==> config.mk <==
export PLATFORM = ihp-sg13g2
export DESIGN_NAME = ud_multiciclo
export DESIGN_NICKNAME = d
export VERILOG_FILES = /design/src/rtl/ud_multiciclo_pkg.sv /design/src/rtl/ud_multiciclo_salidas.sv /design/src/rtl/ud_multiciclo.sv
export SDC_FILE = /design/constraint.sdc
export NUM_CORES = 1
export LEC_CHECK = 0
export ABC_AREA = 1
export BUFFER_PORTS_ARGS = -buffer_cell sg13g2_buf_2
export CAP_MARGIN = 20
export CORE_UTILIZATION = 30
export DETAILED_ROUTE_END_ITERATION = 8
export PLACE_DENSITY_LB_ADDON = 0.25
export SETUP_SLACK_MARGIN = 0.15
export SLEW_MARGIN = 10
export SYNTH_ARGS = -nofsm -noshare
export SYNTH_HDL_FRONTEND = slang
export SYNTH_SLANG_ARGS = --single-unit
==> constraint.sdc <==
create_clock -name clk -period 3.5 [get_ports clk]
set_clock_uncertainty 0.05 [all_clocks]
set_input_delay 0.7 -clock clk [delete_from_list [all_inputs] [get_ports clk]]
set_output_delay 0.7 -clock clk [all_outputs]
set_load 0.005 [all_outputs]
==> src/rtl/ud_multiciclo_pkg.sv <==
// Shared definitions for the multicycle MIPS control unit: opcodes, FSM state
// encoding, datapath select codes and the decoded control word.
package ud_multiciclo_pkg;

  localparam logic [5:0] OP_R    = 6'b000000;
  localparam logic [5:0] OP_LW   = 6'b100011;
  localparam logic [5:0] OP_SW   = 6'b101011;
  localparam logic [5:0] OP_BEQ  = 6'b000100;
  localparam logic [5:0] OP_J    = 6'b000010;
  localparam logic [5:0] OP_ADDI = 6'b001000;

  typedef enum logic [3:0] {
    S_RESET   = 4'd0,
    S_FETCH   = 4'd1,
    S_DECODE  = 4'd2,
    S_EXEC    = 4'd3,
    S_RWB     = 4'd4,
    S_ADDI_EX = 4'd5,
    S_IWB     = 4'd6,
    S_MEMADDR = 4'd7,
    S_MEMRD   = 4'd8,
    S_MEMWB   = 4'd9,
    S_MEMWR   = 4'd10,
    S_BRANCH  = 4'd11,
    S_JUMP    = 4'd12,
    S_ILLEGAL = 4'd13
  } state_t;

  localparam logic [1:0] ALUOP_ADD  = 2'b00;
  localparam logic [1:0] ALUOP_SUB  = 2'b01;
  localparam logic [1:0] ALUOP_FUNC = 2'b10;

  localparam logic [1:0] SRCB_DR2     = 2'b00;
  localparam logic [1:0] SRCB_FOUR    = 2'b01;
  localparam logic [1:0] SRCB_IMM     = 2'b10;
  localparam logic [1:0] SRCB_IMM_SH2 = 2'b11;

  localparam logic [1:0] PCSRC_ALU    = 2'b00;
  localparam logic [1:0] PCSRC_ALUOUT = 2'b01;
  localparam logic [1:0] PCSRC_JUMP   = 2'b10;

  // pc_write_fetch is the fetch-cycle PC load that the top still gates with mem_ready.
  typedef struct packed {
    logic       pc_write;
    logic       pc_write_fetch;
    logic       pc_write_cond;
    logic       iord;
    logic       mem_read;
    logic       mem_write;
    logic       ir_write;
    logic       mem_to_reg;
    logic       reg_dst;
    logic       reg_write;
    logic       alu_src_a;
    logic [1:0] alu_src_b;
    logic [1:0] alu_op;
    logic [1:0] pc_source;
    logic       illegal;
  } ctrl_t;

endpackage

==> src/rtl/ud_multiciclo_salidas.sv <==
// Moore output decode: maps the registered FSM state onto the datapath control word.
import ud_multiciclo_pkg::*;

module ud_multiciclo_salidas (
  input  state_t i_state,
  output ctrl_t  o_ctrl
);

  // State to control word; every field not named for a state stays 0.
  always_comb begin
    o_ctrl = '0;
    case (i_state)
      S_FETCH: begin
        o_ctrl.pc_write_fetch = 1'b1;
        o_ctrl.mem_read       = 1'b1;
        o_ctrl.ir_write       = 1'b1;
        o_ctrl.alu_src_b      = SRCB_FOUR;
        o_ctrl.alu_op         = ALUOP_ADD;
        o_ctrl.pc_source      = PCSRC_ALU;
      end
      S_DECODE: begin
        o_ctrl.alu_src_b = SRCB_IMM_SH2;
        o_ctrl.alu_op    = ALUOP_ADD;
      end
      S_EXEC: begin
        o_ctrl.alu_src_a = 1'b1;
        o_ctrl.alu_src_b = SRCB_DR2;
        o_ctrl.alu_op    = ALUOP_FUNC;
      end
      S_RWB: begin
        o_ctrl.reg_dst   = 1'b1;
        o_ctrl.reg_write = 1'b1;
      end
      S_ADDI_EX, S_MEMADDR: begin
        o_ctrl.alu_src_a = 1'b1;
        o_ctrl.alu_src_b = SRCB_IMM;
        o_ctrl.alu_op    = ALUOP_ADD;
      end
      S_IWB: o_ctrl.reg_write = 1'b1;
      S_MEMRD: begin
        o_ctrl.mem_read = 1'b1;
        o_ctrl.iord     = 1'b1;
      end
      S_MEMWB: begin
        o_ctrl.mem_to_reg = 1'b1;
        o_ctrl.reg_write  = 1'b1;
      end
      S_MEMWR: begin
        o_ctrl.mem_write = 1'b1;
        o_ctrl.iord      = 1'b1;
      end
      S_BRANCH: begin
        o_ctrl.alu_src_a     = 1'b1;
        o_ctrl.alu_src_b     = SRCB_DR2;
        o_ctrl.alu_op        = ALUOP_SUB;
        o_ctrl.pc_write_cond = 1'b1;
        o_ctrl.pc_source     = PCSRC_ALUOUT;
      end
      S_JUMP: begin
        o_ctrl.pc_write  = 1'b1;
        o_ctrl.pc_source = PCSRC_JUMP;
      end
      S_ILLEGAL: o_ctrl.illegal = 1'b1;
      default:   o_ctrl = '0;
    endcase
  end

endmodule

==> src/rtl/ud_multiciclo.sv <==
// Multicycle MIPS control unit: Moore FSM sequencing the shared datapath, plus a
// retired-instruction counter.
import ud_multiciclo_pkg::*;

module ud_multiciclo #(
  parameter int CNT_W = 32
) (
  input  logic             clk,
  input  logic             rst_n,
  input  logic [5:0]       Op,
  input  logic             zf,
  input  logic             mem_ready,
  output logic             PCWrite,
  output logic             PCWriteCond,
  output logic             IorD,
  output logic             MemRead,
  output logic             MemToWrite,
  output logic             IRWrite,
  output logic             MemToReg,
  output logic             RegDst,
  output logic             RegWrite,
  output logic             ALUSrcA,
  output logic [1:0]       ALUSrcB,
  output logic [1:0]       ALUOp,
  output logic [1:0]       PCSource,
  output logic             illegal_op,
  output logic [CNT_W-1:0] instr_count
);

  state_t           r_state;
  state_t           w_next_state;
  logic             w_retire;
  logic [CNT_W-1:0] r_instr_count;
  ctrl_t            w_ctrl;
  logic             w_unused_zf;

  // The branch decision is made in the datapath through PCWriteCond.
  assign w_unused_zf = zf;

  // Next-state selection; w_retire marks the last cycle of a completed instruction.
  always_comb begin
    w_next_state = S_RESET;
    w_retire     = 1'b0;
    case (r_state)
      S_RESET:   w_next_state = S_FETCH;
      S_FETCH: begin
        if (mem_ready) w_next_state = S_DECODE;
        else           w_next_state = S_FETCH;
      end
      S_DECODE: begin
        case (Op)
          OP_R:          w_next_state = S_EXEC;
          OP_LW, OP_SW:  w_next_state = S_MEMADDR;
          OP_BEQ:        w_next_state = S_BRANCH;
          OP_J:          w_next_state = S_JUMP;
          OP_ADDI:       w_next_state = S_ADDI_EX;
          default:       w_next_state = S_ILLEGAL;
        endcase
      end
      S_EXEC:    w_next_state = S_RWB;
      S_ADDI_EX: w_next_state = S_IWB;
      S_MEMADDR: begin
        if (Op == OP_SW) w_next_state = S_MEMWR;
        else             w_next_state = S_MEMRD;
      end
      S_MEMRD: begin
        if (mem_ready) w_next_state = S_MEMWB;
        else           w_next_state = S_MEMRD;
      end
      S_MEMWR: begin
        if (mem_ready) begin
          w_next_state = S_FETCH;
          w_retire     = 1'b1;
        end else begin
          w_next_state = S_MEMWR;
        end
      end
      S_RWB, S_IWB, S_MEMWB, S_BRANCH, S_JUMP: begin
        w_next_state = S_FETCH;
        w_retire     = 1'b1;
      end
      S_ILLEGAL: w_next_state = S_ILLEGAL;
      default:   w_next_state = S_RESET;
    endcase
  end

  // State register and retired-instruction counter (wraps silently).
  always_ff @(posedge clk) begin
    if (!rst_n) begin
      r_state       <= S_RESET;
      r_instr_count <= '0;
    end else begin
      r_state <= w_next_state;
      if (w_retire) r_instr_count <= r_instr_count + CNT_W'(1);
      else          r_instr_count <= r_instr_count;
    end
  end

  ud_multiciclo_salidas u_salidas (
    .i_state (r_state),
    .o_ctrl  (w_ctrl)
  );

  // Only the fetch PC load sees an input; all else follows the registered state.
  assign PCWrite     = w_ctrl.pc_write | (w_ctrl.pc_write_fetch & mem_ready);
  assign PCWriteCond = w_ctrl.pc_write_cond;
  assign IorD        = w_ctrl.iord;
  assign MemRead     = w_ctrl.mem_read;
  assign MemToWrite  = w_ctrl.mem_write;
  assign IRWrite     = w_ctrl.ir_write;
  assign MemToReg    = w_ctrl.mem_to_reg;
  assign RegDst      = w_ctrl.reg_dst;
  assign RegWrite    = w_ctrl.reg_write;
  assign ALUSrcA     = w_ctrl.alu_src_a;
  assign ALUSrcB     = w_ctrl.alu_src_b;
  assign ALUOp       = w_ctrl.alu_op;
  assign PCSource    = w_ctrl.pc_source;
  assign illegal_op  = w_ctrl.illegal;
  assign instr_count = r_instr_count;

endmodule

* After elaboration in Yosys (flattened, before gate mapping) *
Cells that the tools add are included.

word-level totals
  latch bits = 0
  bits in registers = 36
  memories = 0
  memory bits (read-only) = 0
  output and inout port bits = 49
  word-level logic and storage cells = 54
  RAM bits = 0

cells by class
  $mul = 0
  $add $sub $neg = 1
  eq/ne operators = 18
  div/mod/pow operators = 0
  magnitude comparators = 0
  mux-type cells = 21
  bitwise operators = 2
  reductions and logical operators = 10
  shift operators = 0

operators with widths
  operator                                                         count
  4-bit one-hot mux with 5 select lines                            2
  4-bit one-hot mux with 9 select lines                            1
  32-bit by 1-bit adder with 32-bit output, second input constant  1
  4-bit == test, second input constant                             6
  4-bit by 3-bit == test with 1-bit output, second input constant  4
  1-bit 2-to-1 mux                                                 13
  6-bit == test, second input constant                             2
  4-bit by 2-bit == test with 1-bit output, second input constant  2
  2-bit OR reduction                                               4
  6-bit by 2-bit == test with 1-bit output, second input constant  1
  6-bit by 3-bit == test with 1-bit output, second input constant  1
  6-bit by 4-bit == test with 1-bit output, second input constant  1
  6-bit logical NOT                                                1
  6-bit OR reduction                                               1
  5-bit OR reduction                                               1
  4-bit by 1-bit == test with 1-bit output, second input constant  1
  4-bit logical NOT                                                1
  2-bit 2-to-1 mux                                                 2
  4-bit 2-to-1 mux                                                 1
  2-bit one-hot mux with 2 select lines                            1
  4-bit OR reduction                                               1
  3-bit OR reduction                                               1
  1-bit one-hot mux with 2 select lines                            1
  1-bit bitwise AND                                                1
  1-bit OR                                                         1

* Longest topological paths before layout *
Gate-level depths: netlist of the first run.

  depth in word-level cells = 4
  mapped depth = 15
  depth with buffers taken out = 15

* By module *
A second synthesis of the first run with hierarchy kept.

second synthesis, totals
  cells, all modules = 268
  area total of the unflattened synthesis = 3697.7 um2

modules (own cells, without submodules)
  module                 times used  area each (um2)  seq. area each (um2)  cells each
  ud_multiciclo          1           3434.6           1763.6                236
  ud_multiciclo_salidas  1           263.1            0.0                   32

* Least setup slack after synthesis of the first run *
Ideal clock, no wire load.

  path kind = input to register
  start = in mem_ready
  end = reg r_instr_count[21] (netlist: instr_count[21])
  setup slack = 1.816 ns
  data required time = 3.332 ns
  arrival = 1.515 ns
  cell stages on the path = 11
  cells stage by stage = nand2_2 > nand2_2 > nand2b_2 > nor2_2 > nand3_1 > nor2_2 > inv_2 > nor2_2 > nand3_1 > nor2b_1 > nor2_2

between the ends
  longest elaborated chain between the ends = 2

ends and longest elaborated chain
  element                                RTL line             RTL
  from (decl)                            ud_multiciclo.sv:12  input logic mem_ready,
  1-bit 2-to-1 mux                       ud_multiciclo.sv:71  if (mem_ready) begin
  1-bit one-hot mux with 2 select lines  ud_multiciclo.sv:44  case (r_state)
  to (signal assigned)                   ud_multiciclo.sv:94  if (w_retire) r_instr_count <= r_instr_count + CNT_W'(1);
  to (signal assigned)                   ud_multiciclo.sv:95  else r_instr_count <= r_instr_count;
  to (decl)                              ud_multiciclo.sv:33  logic [CNT_W-1:0] r_instr_count;

No other way between the ends.
A chain may end at the register's enable or synchronous reset.

* Final worst setup path of the first run *
  start = reg r_state[0]
  end = out PCWrite

between the ends
  longest elaborated chain between the ends = 4

ends and longest elaborated chain
  element                                   RTL line                     RTL
  from (decl)                               ud_multiciclo.sv:30          state_t r_state;
  from (signal assigned)                    ud_multiciclo.sv:93          r_state <= w_next_state;
  4-bit by 1-bit == test with 1-bit output  ud_multiciclo_salidas.sv:12  case (i_state)
  1-bit 2-to-1 mux                          ud_multiciclo_salidas.sv:12
  1-bit bitwise AND                         ud_multiciclo.sv:105         assign PCWrite = w_ctrl.pc_write | (w_ctrl.pc_write_fetch & mem_ready);
  1-bit OR *                                ud_multiciclo.sv:105
  to (decl)                                 ud_multiciclo.sv:13          output logic PCWrite,

Mark *: on every way between the ends. The rest lies on a longest branch, timed or not.

==> results of run 1 <==
==> state kept, by name, indices dropped and copies added, names as in the netlist <==
register / flops
instr_count: 32
r_state: 4
==> cells in the mapped netlist, types with 2 or more instances <==
cell type / number
nand2b_1: 2
nor2b_1: 9
inv_1: 35
nand3_1: 13
nand2_2: 4
buf_1: 5
nand3b_1: 2
o21ai_1: 8
and3_1: 3
nor2_1: 44
nand2_1: 38
dfrbpq_1: 36
nor4_1: 3
nand4_1: 5
a21oi_1: 12
nor2_2: 5
nor3_2: 4
and2_1: 4
inv_2: 3
nor3_1: 31
==> layout make-up <==
| class | instances | area, sq um | share of cell area (%) |
|---|---|---|---|
| Timing Repair Buffer | 60 | 539 | 11.7 |
| Clock inverter | 4 | 21.8 | 0.471 |
| Clock buffer | 9 | 131 | 2.83 |
| Multi-Input combinational cell | 191 | 1680 | 36.4 |
| Sequential cell | 36 | 1760 | 38.2 |
| Inverter | 39 | 223 | 4.83 |
| Tie cell | 36 | 261 | 5.66 |
==> worst register-to-register path, delay by kind of cell, from the launching register on <==
family / cells / stage delay [ns]
flops: 1 / 0.25
simple gates: 12 / 1.14
buf+inv: 3 / 0.21
==> per-layer routing <==
metal	vias to the layer above	GRT usage, %	share of wire, %	wire length [um]
Metal5	-	0	0	0
Metal4	0	0	1.1	82
Metal3	27	7.81	42	3120
Metal2	798	12.7	57	4250
Metal1	1077	-	-	-
==> through the flow <==
step	hold WS (ns)	worst slack, ns	instances	total power (uW)	utilization, %
2_1_floorplan	0.234	1.82	307	602	-
3_3_place_gp	0.240	1.52	362	625	36.8
3_5_place_dp	0.249	1.50	362	625	36.8
4_1_cts	0.263	1.51	375	825	38.0
5_1_grt	0.288	1.37	375	852	38.0
6_report	0.255	1.51	375	815	38.0
==> logic make-up after synthesis <==
group	share of synthesized area, %
buffers and inverters	6.99
other	0.196
AND/OR/NAND/NOR	39.7
AO/OA/AOI/OAI	5.62
flip-flops	47.5
==> worst max-delay path by stage <==
stage	start	cells after the start	to	slack, ns
2_1_floorplan	mem_ready	11	instr_count[21]$_SDFFE_PN0P_	1.82
3_3_place_gp	mem_ready	13	instr_count[18]$_SDFFE_PN0P_	1.52
3_5_place_dp	mem_ready	13	instr_count[18]$_SDFFE_PN0P_	1.50
4_1_cts	r_state[0]$_SDFF_PN0_	8	PCWrite	1.51
5_1_grt	r_state[0]$_SDFF_PN0_	8	PCWrite	1.37
6_report	r_state[0]$_SDFF_PN0_	8	PCWrite	1.51
==> power by group through the flow <==
stage	Combinational [uW]	Clock, uW	Sequential (uW)
after global placement	51.2	0	574
after detailed placement	51.6	0	574
after CTS	51.7	207	566
after global routing	58.9	226	567
after floorplan	30.0	0	572
final	51.5	196	567
==> placed cells by master, fill, tap and decap left out <==
master	instances
nand2b_2	1
nor4_1	3
nor3_1	31
nor2b_2	1
tiehi	36
a221oi_1	1
a21oi_1	12
nand2_2	4
and2_1	4
o21ai_1	8
nand2b_1	2
inv_4	1
nand4_1	5
buf_2	57
nor2b_1	9
and3_1	3
nor3_2	4
buf_1	3
nand2_1	38
buf_4	9
dfrbpq_1	36
inv_1	39
inv_2	3
nor2_2	5
a21o_1	1
nand3_1	13
nand3b_1	2
nor2_1	44
==> reports/results.tsv, run 1 <==
stage	metric	value	unit
clocking	CTS buffer count	9	
min_path	worst hold path type	reg2reg	
synthesis	Unique masters post-synth	26	
critical_path	worst reg2reg path startpoint	r_state[2]$_SDFF_PN0_	
critical_path	CP max stage cell	dfrbpq_1	
clocking	clock-pin slew on the worst setup and hold paths	0.04	ns
power	Clk pwr share	24.1	%
layout	cell area after layout	4620	sq um
power	Psw	136	uW
sta	crit path time final	1.99	ns
sta	Setup TNS Final	0	ns
critical_path	critical path class	reg2out	
die	Tapcells	0	
power	Pint	678	uW
die	site row count	29	
critical_path	CP Capture Type	primary output	
critical_path	CP dominant cell by count	inv_1	
critical_path	critical path data arrival time	1.24	ns
critical_path	crit path max fanout	7	
route	TritonRoute pass-1 iters	4	
outcome	status	completed	
sta	Slew @ Worst Pin	0.238	ns
synthesis	Mapped Area	3710	sq um
global_routing	first-pass GRT wire length	11900	um
die	full die area	21400	sq um
clocking	CTS H-tree depth	3	
die	Core Area	12200	sq um
global_routing	Global Route Usage Sum	4.99	%
layout	layout cell share with drive strength beyond 1	22.7	%
critical_path	R2R setup slack	1.72	ns
place	IO buf count	57	
critical_path	reg2reg end	instr_count[18]$_SDFFE_PN0P_	
synthesis	YS warnings	1	
route	DRC	0	
power	Pleak	0.479	uW
clocking	root buffer cell	buf_4	
sta	Max Slew Vio Count	0	
layout	Layout area overhead	24.5	%
global_routing	initial antenna violation count	0	
min_path	number of cells on the worst hold path	2	
clocking	CTS tree	built	
place	gpl congestion	0.473	
route	via count	1902	
power	Seq pwr share	69.6	%
die	initial core utilization	30.5	%
clocking	worst skew pair latency	0.23	ns
layout	ant diodes	0	
global_routing	GRT overflow	0	
synthesis	Syn Inst Count	272	
critical_path	Worst EP required	2.75	ns
layout	Fill cells	826	
place	DP HPWL	5880	um
global_routing	vias in the first global route	1902	
sta	Final Hold Viols	0	
power	PwrDens	176	nW/um^2
job	max cap viols	0	
global_routing	pin count of the biggest net entering global routing	9	
die	die span in y	146	um
clocking	Post-CTS Resized	0	
synthesis	share of the synthesized area in the top cell type	47.5	%
synthesis	Yosys reg bits	36	
clocking	Setup Fix Bufs, Post-CTS	0	
min_path	Hold EP	instr_count[31]$_SDFFE_PN0P_	
route	post-route ant nets	0	
sta	max-fanout violation count	0	
clocking	CTS sink count	36	
critical_path	family with the most delay on the worst path	buffers and inverters	
sta	fin crit share	56.7	%
synthesis	leading area contributor after synthesis	dfrbpq_1	
route	routed len/inst	19.9	um
power	logic gate share of total power	6.3	%
sta	RSZ-0062 raised after global routing	false	
synthesis	synth top area cells	dfrbpq_1 48%, nor2_1 8.6%, nor3_1 7.6%	
power	Worst VDD drop	0.00193	V
critical_path	CP Cell Sequence	inv_1, nor2_1, inv_1, nor2_1, nand2_1, inv_1, a21o_1, buf_2	
layout	final net count	383	
critical_path	Crit path largest cell delay	0.27	ns
sta	f_max	504	MHz
die	die extent in x	146	um
min_path	hold path startpoint	instr_count[31]$_SDFFE_PN0P_	
sta	final setup violation count	0	
critical_path	R2R cell count	15	
die	io pins	59	
clocking	cts hold-fix bufs	0	
place	Placed Area	4470	sq um
power	Sw Share	16.7	%
route	DR iter-0 viols	78	
clocking	CTS max path bufs	2	
critical_path	Setup crit start kind	flip-flop	
sta	slew margin rel.	90.5	%
route	DR vias/cell	5.07	
synthesis	top_reg_cell synth	dfrbpq_1	
synthesis	register area share after synthesis	47.5	%
synthesis	Mapped Avg Cell Area	13.6	sq um
route	final WL	7450	um
critical_path	crit path buf inv count	4	
Power figures use the tool's default switching activity.
==> run 2: changes to the inputs <==
ABC_AREA = 0   (was 1)
clock period = 1.9 ns   (was 3.5 ns; I/O delays follow)
==> run 2 against run 1 <==
  * Register-to-register slack got worse by 1.3 ns
  * First-iteration DRC count increased by 50%
  * Largest power group unchanged
  * Worst hold slack improved by 0.014 ns
==> reports/results.tsv, run 2 <==
stage	metric	value	unit	change
clocking	CTS max path bufs	2		unchanged
clocking	CTS H-tree depth	3		unchanged
sta	max-fanout violation count	0		unchanged
route	DR iter-0 viols	117		was 78
clocking	CTS buffer count	9		unchanged
synthesis	Mapped Avg Cell Area	15.2	sq um	was 13.6 sq um
sta	fin crit share	81.9	%	
power	Pleak	0.519	uW	was 0.479 uW
critical_path	critical path data arrival time	1.13	ns	was 1.24 ns
critical_path	Worst EP required	1.47	ns	was 2.75 ns
route	wl on Metal2	4540	um	was 4250 um
sta	Setup TNS Final	0	ns	unchanged
critical_path	Crit path largest cell delay	0.23	ns	was 0.27 ns
die	io pins	59		unchanged
critical_path	CP Capture Type	primary output		unchanged
critical_path	crit path buf inv count	3		was 4
synthesis	largest family of logic cells by synthesized area	simple AND/OR/NAND/NOR gates		unchanged
global_routing	vias in the first global route	2037		was 1902
clocking	cts hold-fix bufs	0		unchanged
clocking	CTS tree	built		unchanged
sta	final setup violation count	0		unchanged
global_routing	pin count of the biggest net entering global routing	9		unchanged
global_routing	Global Route Usage Sum	4.83	%	was 4.99%
critical_path	CP Cell Sequence	buf_1, inv_1, nand2_1, nor3_2, a21o_1, buf_2		was inv_1, nor2_1, inv_1, nor2_1, nand2_1, inv_1, a21o_1, buf_2
synthesis	Syn Inst Count	262		was 272
global_routing	first-pass GRT wire length	12300	um	was 11900 um
layout	post-route insts no fill	365		was 375
critical_path	critical path class	reg2out		unchanged
die	Core Area	13000	sq um	was 12200 sq um
route	Metal4 routed WL	99	um	was 82 um
route	post-route ant nets	0		unchanged
die	Tapcells	0		unchanged
clocking	worst skew pair latency	0.23	ns	about the same
route	routed len/inst	21.0	um	was 19.9 um
synthesis	Simple-Gate Fraction of Synth Area	31.3	%	was 39.7%
layout	layout cell share with drive strength beyond 1	21.1	%	was 22.7%
route	final WL	7660	um	was 7450 um
place	Cells after DPL	352		was 362
synthesis	Unique masters post-synth	35		was 26
critical_path	crit path max fanout	7		unchanged
sta	Max Slew Vio Count	0		unchanged
die	site row count	30		was 29
route	Metal3 routed WL	3020	um	was 3120 um
clocking	root buffer cell	buf_4		unchanged
synthesis	top_reg_cell synth	dfrbpq_1		unchanged
die	full die area	22500	sq um	was 21400 sq um
synthesis	YS warnings	1		unchanged
die	die span in y	150	um	was 146 um
job	max cap viols	0		unchanged
synthesis	leading area contributor after synthesis	dfrbpq_1		unchanged
critical_path	Setup crit start kind	flip-flop		unchanged
sta	Final Hold Viols	0		unchanged
layout	max FFs per register	32		unchanged
place	DP HPWL	6130	um	was 5880 um
layout	post-layout util	37.3	%	was 38.0%
global_routing	GRT overflow	0		unchanged
place	gpl congestion	0.481		was 0.473
place	Placed Area	4700	sq um	was 4470 sq um
layout	final net count	373		was 383
layout	most frequent cells in the layout	57 x buf_2, 41 x nor2_1, 36 x dfrbpq_1, 36 x tiehi		was 57 x buf_2, 44 x nor2_1, 39 x inv_1
route	via count	1925		was 1902
synthesis	complex-gate fraction of the synthesized area	7.66	%	was 5.62%
synthesis	share of the synthesized area in the top cell type	44.3	%	was 47.5%
sta	f_max	642	MHz	
synthesis	count leader, synth	nor2_1		unchanged
synthesis	top post-synthesis cells by count	41 x nor2_1, 36 x dfrbpq_1, 21 x xnor2_1		was 44 x nor2_1, 38 x nand2_1, 36 x dfrbpq_1
clocking	CTS sink count	36		unchanged
place	IO buf count	57		unchanged
min_path	worst hold path type	reg2reg		unchanged
critical_path	family with the most delay on the worst path	buffers and inverters		unchanged
layout	ant diodes	0		unchanged
power	Worst VDD drop	0.00307	V	was 0.00193 V
sta	Slew @ Worst Pin	0.281	ns	was 0.238 ns
clocking	clock-pin slew on the worst setup and hold paths	0.04	ns	about the same
synthesis	XOR/XNOR share of the synthesized area	8.76	%	was 0%
synthesis	synth top area cells	dfrbpq_1 44%, xnor2_1 7.7%, nor2_1 7.5%		was dfrbpq_1 48%, nor2_1 8.6%, nor3_1 7.6%
die	die extent in x	150	um	was 146 um
layout	cell area after layout	4860	sq um	was 4620 sq um
power	PwrDens	303	nW/um^2	was 176 nW/um^2
critical_path	CP max stage cell	dfrbpq_1		unchanged
sta	RSZ-0062 raised after global routing	false		unchanged
route	DRC	0		unchanged
sta	slew margin rel.	88.8	%	was 90.5%
outcome	status	completed		unchanged
route	TritonRoute pass-1 iters	4		unchanged
global_routing	initial antenna violation count	0		unchanged
synthesis	Yosys reg bits	36		unchanged
synthesis	Mapped Area	3980	sq um	was 3710 sq um
sta	crit path time final	1.56	ns	
die	initial core utilization	30.6	%	was 30.5%
route	DR vias/cell	5.27		was 5.07
synthesis	proportion of synthesized area in mux cells	1.37	%	was 0%
layout	commonest non-fill, non-tap cell in the layout	buf_2		unchanged
synthesis	register area share after synthesis	44.3	%	was 47.5%
layout	Layout area overhead	22.1	%	was 24.5%
run 2: metal layers:
metal / track usage, % / share of wire (%)
Metal5: 0 / 0
Metal4: 0 / 1.3
Metal3: 7.07 / 39
Metal2: 12.9 / 59
run 2: layout make-up:
type	count	area (sq um)
clock buffers	9	131
clock inverters	4	21.8
fillers	875	8150
inverters	18	99.8
multi-input cells	191	1960
flip-flops and latches	36	1760
tie cells	36	261
repair buffers	71	619
run 2: path summary, 6_finish.rpt:
path / endpoint / depth (start not counted) / from / slack, ns
setup / recovery: PCWrite / 6 / r_state[3]$_SDFF_PN0_ / 0.34
setup reg to reg: instr_count[21]$_SDFFE_PN0P_ / 7 / r_state[1]$_SDFF_PN0_ / 0.45
hold reg to reg: instr_count[31]$_SDFFE_PN0P_ / 2 / instr_count[31]$_SDFFE_PN0P_ / 0.27
hold / removal: instr_count[31]$_SDFFE_PN0P_ / 2 / instr_count[31]$_SDFFE_PN0P_ / 0.27
run 2: where the power goes:
group / total, uW / switching, uW / internal [uW]
logic: 82.8 / 50.9 / 31.8
clock network: 356 / 176 / 180
registers: 1030 / 5.02 / 1030
total: 1470 / 232 / 1240
run 2: metrics by stage:
stage                     setup WS (ns)  hold slack [ns]  power, uW
after detailed placement          0.224            0.257       1130
after global routing              0.216            0.284       1530
final                             0.344            0.269       1470
after global placement            0.243            0.258       1130
after CTS                         0.266            0.270       1490
after floorplan                   0.647            0.248       1100
run 2: what timing repair did:
action | CTS | global route
setup endpoints to repair | 0 | 1
setup buffers | 0 | 0
gates resized for setup | 0 | 1
run 2: logic make-up after synthesis:
family          after synthesis
flops                        36
mux                           3
buf+inv                      34
xor+xnor                     24
compound gates               31
simple gates                133
other cells                   1
run 2: tightest hold or removal path, delay by kind of cell, from the launching register on:
family,cells,cell delay [ns]
flops,1,0.19
compound gates,2,0.09
==> run 3: changes to the inputs <==
clock period = 1.4 ns   (was 1.9 ns; I/O delays follow)
==> run 3 against run 2 <==
  * Wire length increased by 8.2%
  * Sequential share of layout area shrank 3.7 points
  * Final area grew 13%
  * Power is 39% higher
  * First-iteration DRC count shrank 16%
  * Global-route usage rose by 0.28 points
  * Non-clock buffer count increased by 41
  * Worst setup slack got worse by 0.24 ns
  * Register-to-register slack worse by 0.34 ns
  * Final cell count grew 11%
  * Combinational power rose by 79%
  * Critical path type is now reg2reg
  * Critical endpoint is now instr_count[30]$_SDFFE_PN0P_
  * Largest cell class unchanged
  * Highest routed layer unchanged
==> reports/results.tsv, run 3 (synthesis results as in run 2) <==
stage	metric	value	unit	change
sta	Setup TNS Final	0	ns	unchanged
outcome	status	completed		unchanged
critical_path	worst reg2reg path startpoint	instr_count[4]$_SDFFE_PN0P_		was r_state[1]$_SDFF_PN0_
layout	most frequent cells in the layout	63 x buf_2, 39 x buf_1, 37 x nor2_1		was 57 x buf_2, 41 x nor2_1, 36 x dfrbpq_1, 36 x tiehi
die	initial core utilization	30.6	%	unchanged
clocking	CTS sink count	36		unchanged
route	post-route ant nets	0		unchanged
layout	final net count	414		was 373
global_routing	vias in the first global route	2094		was 2037
sta	RSZ-0062 raised after global routing	true		was false
die	Tapcells	0		unchanged
critical_path	crit path to	instr_count[30]$_SDFFE_PN0P_		was PCWrite
layout	commonest non-fill, non-tap cell in the layout	buf_2		unchanged
die	die span in y	150	um	unchanged
critical_path	critical path data arrival time	1.35	ns	was 1.13 ns
layout	ant diodes	0		unchanged
min_path	worst hold path type	in2reg		was reg2reg
die	Core Area	13000	sq um	unchanged
global_routing	GRT overflow	0		unchanged
clocking	CTS tree	built		unchanged
layout	Layout area overhead	37.6	%	was 22.1%
route	wl on Metal2	5080	um	was 4540 um
critical_path	CP Capture Type	flip-flop		was primary output
clocking	root buffer cell	buf_4		unchanged
power	PwrDens	374	nW/um^2	was 303 nW/um^2
critical_path	crit path max fanout	5		was 7
sta	Slew @ Worst Pin	0.205	ns	was 0.281 ns
clocking	worst skew pair latency	0.23	ns	about the same
sta	crit path time final	1.29	ns	
critical_path	Setup crit start kind	flip-flop		unchanged
route	routed len/inst	20.4	um	was 21.0 um
route	TritonRoute pass-1 iters	4		unchanged
sta	Final Hold Viols	0		unchanged
critical_path	Crit. Startpoint	instr_count[4]$_SDFFE_PN0P_		was r_state[3]$_SDFF_PN0_
clocking	CTS max path bufs	2		unchanged
sta	Max Slew Vio Count	0		unchanged
route	final WL	8290	um	was 7660 um
job	max cap viols	0		unchanged
clocking	CTS H-tree depth	3		unchanged
power	Design Power	2050	uW	was 1470 uW
global_routing	first-pass GRT wire length	13000	um	was 12300 um
critical_path	R2R setup slack	0.11	ns	was 0.45 ns
critical_path	R2R cell count	8		was 7
route	DR iter-0 viols	98		was 117
global_routing	Global Route Usage Sum	5.12	%	was 4.83%
route	DRC	0		unchanged
die	full die area	22500	sq um	unchanged
layout	post-layout util	42.1	%	was 37.3%
route	Metal4 routed WL	126	um	was 99 um
layout	max FFs per register	32		unchanged
global_routing	initial antenna violation count	0		unchanged
sta	max-fanout violation count	0		unchanged
sta	fin crit share	92.4	%	
sta	final setup violation count	0		unchanged
die	die extent in x	150	um	unchanged
layout	Fill cells	842		was 875
place	gpl congestion	0.478		was 0.481
critical_path	Worst EP required	1.45	ns	was 1.47 ns
die	io pins	59		unchanged
route	via count	2009		was 1925
die	site row count	30		unchanged
clocking	CTS buffer count	9		unchanged
sta	f_max	773	MHz	
critical_path	reg2reg end	instr_count[30]$_SDFFE_PN0P_		was instr_count[21]$_SDFFE_PN0P_
power	Worst VDD drop	0.00370	V	was 0.00307 V
layout	layout cell share with drive strength beyond 1	31.8	%	was 21.1%
route	Metal3 routed WL	3080	um	was 3020 um
global_routing	pin count of the biggest net entering global routing	9		unchanged
sta	slew margin rel.	91.8	%	was 88.8%
route	DR vias/cell	4.95		was 5.27
clocking	clock-pin slew on the worst setup and hold paths	0.04	ns	about the same
critical_path	critical path class	reg2reg		was reg2out
power	Pleak	0.489	uW	was 0.519 uW
place	IO buf count	57		unchanged
place	DP HPWL	6180	um	was 6130 um
==> run 3: changes by cell type in the layout (fill, tap and decap cells not counted), sizes merged <==
cell,previous run,this run
buf,80,121
==> run 3: critical path, stage by stage (launching register included) <==
cell,delay [ns]
dfrbpq_2,0.19
nand4_1,0.11
buf_2,0.11
or2_1,0.12
buf_1,0.10
or3_2,0.21
buf_1,0.09
o21ai_1,0.11
a21oi_1,0.09
==> run 3: layer usage <==
layer   global-route usage (%)  part of all wire (%)  vias up
Metal5                       0                     0        -
Metal4                   0.123                   1.5        0
Metal3                    7.56                    37       23
Metal2                    13.5                    61      832
Metal1                       -                     -     1154
==> run 3: report_power, final <==
group | total [uW] | internal (uW) | switching, uW
Combinational | 148 | 67.1 | 80.4
Clock | 494 | 244 | 250
Sequential | 1410 | 1400 | 6.71
==> run 3: worst min path at each step <==
stage	start	endpoint	slack (ns)	cells past startpoint
floorplan	instr_count[31]$_SDFFE_PN0P_	instr_count[31]$_SDFFE_PN0P_	0.25	2
global placement	instr_count[31]$_SDFFE_PN0P_	instr_count[31]$_SDFFE_PN0P_	0.26	2
detailed placement	instr_count[31]$_SDFFE_PN0P_	instr_count[31]$_SDFFE_PN0P_	0.26	2
CTS	rst_n	instr_count[0]$_SDFFE_PN0P_	0.20	2
global route	rst_n	instr_count[0]$_SDFFE_PN0P_	0.19	2
finish	rst_n	instr_count[0]$_SDFFE_PN0P_	0.21	2
==> run 3: final cells by class <==
cell class,instances,area [sq um],share of cell area [%]
clock buffers,9,131,2.39
clock inverters,4,21.8,0.398
inverters,18,103,1.89
multi-input cells,191,2090,38.2
flip-flops and latches,36,1780,32.6
tie cells,36,261,4.77
repair buffers,112,1080,19.8
==> run 3: repair_timing <==
item	CTS	global route
pin swaps	4	18
gates cloned	0	0
hold buffers	0	0
setup buffers	5	20
endpoints found under the setup margin	32	37
gates resized for setup	21	36
==> run 3: metrics by stage <==
stage          cells  area, sq um  hold slack, ns  worst slack (ns)
5_1_grt          406         5470           0.193            0.0168
6_report         406         5470           0.211             0.106
3_3_place_gp     368         4860           0.260            0.0674
2_1_floorplan    297         4230           0.248             0.200
3_5_place_dp     368         4860           0.262            0.0685
4_1_cts          386         5140           0.202             0.130
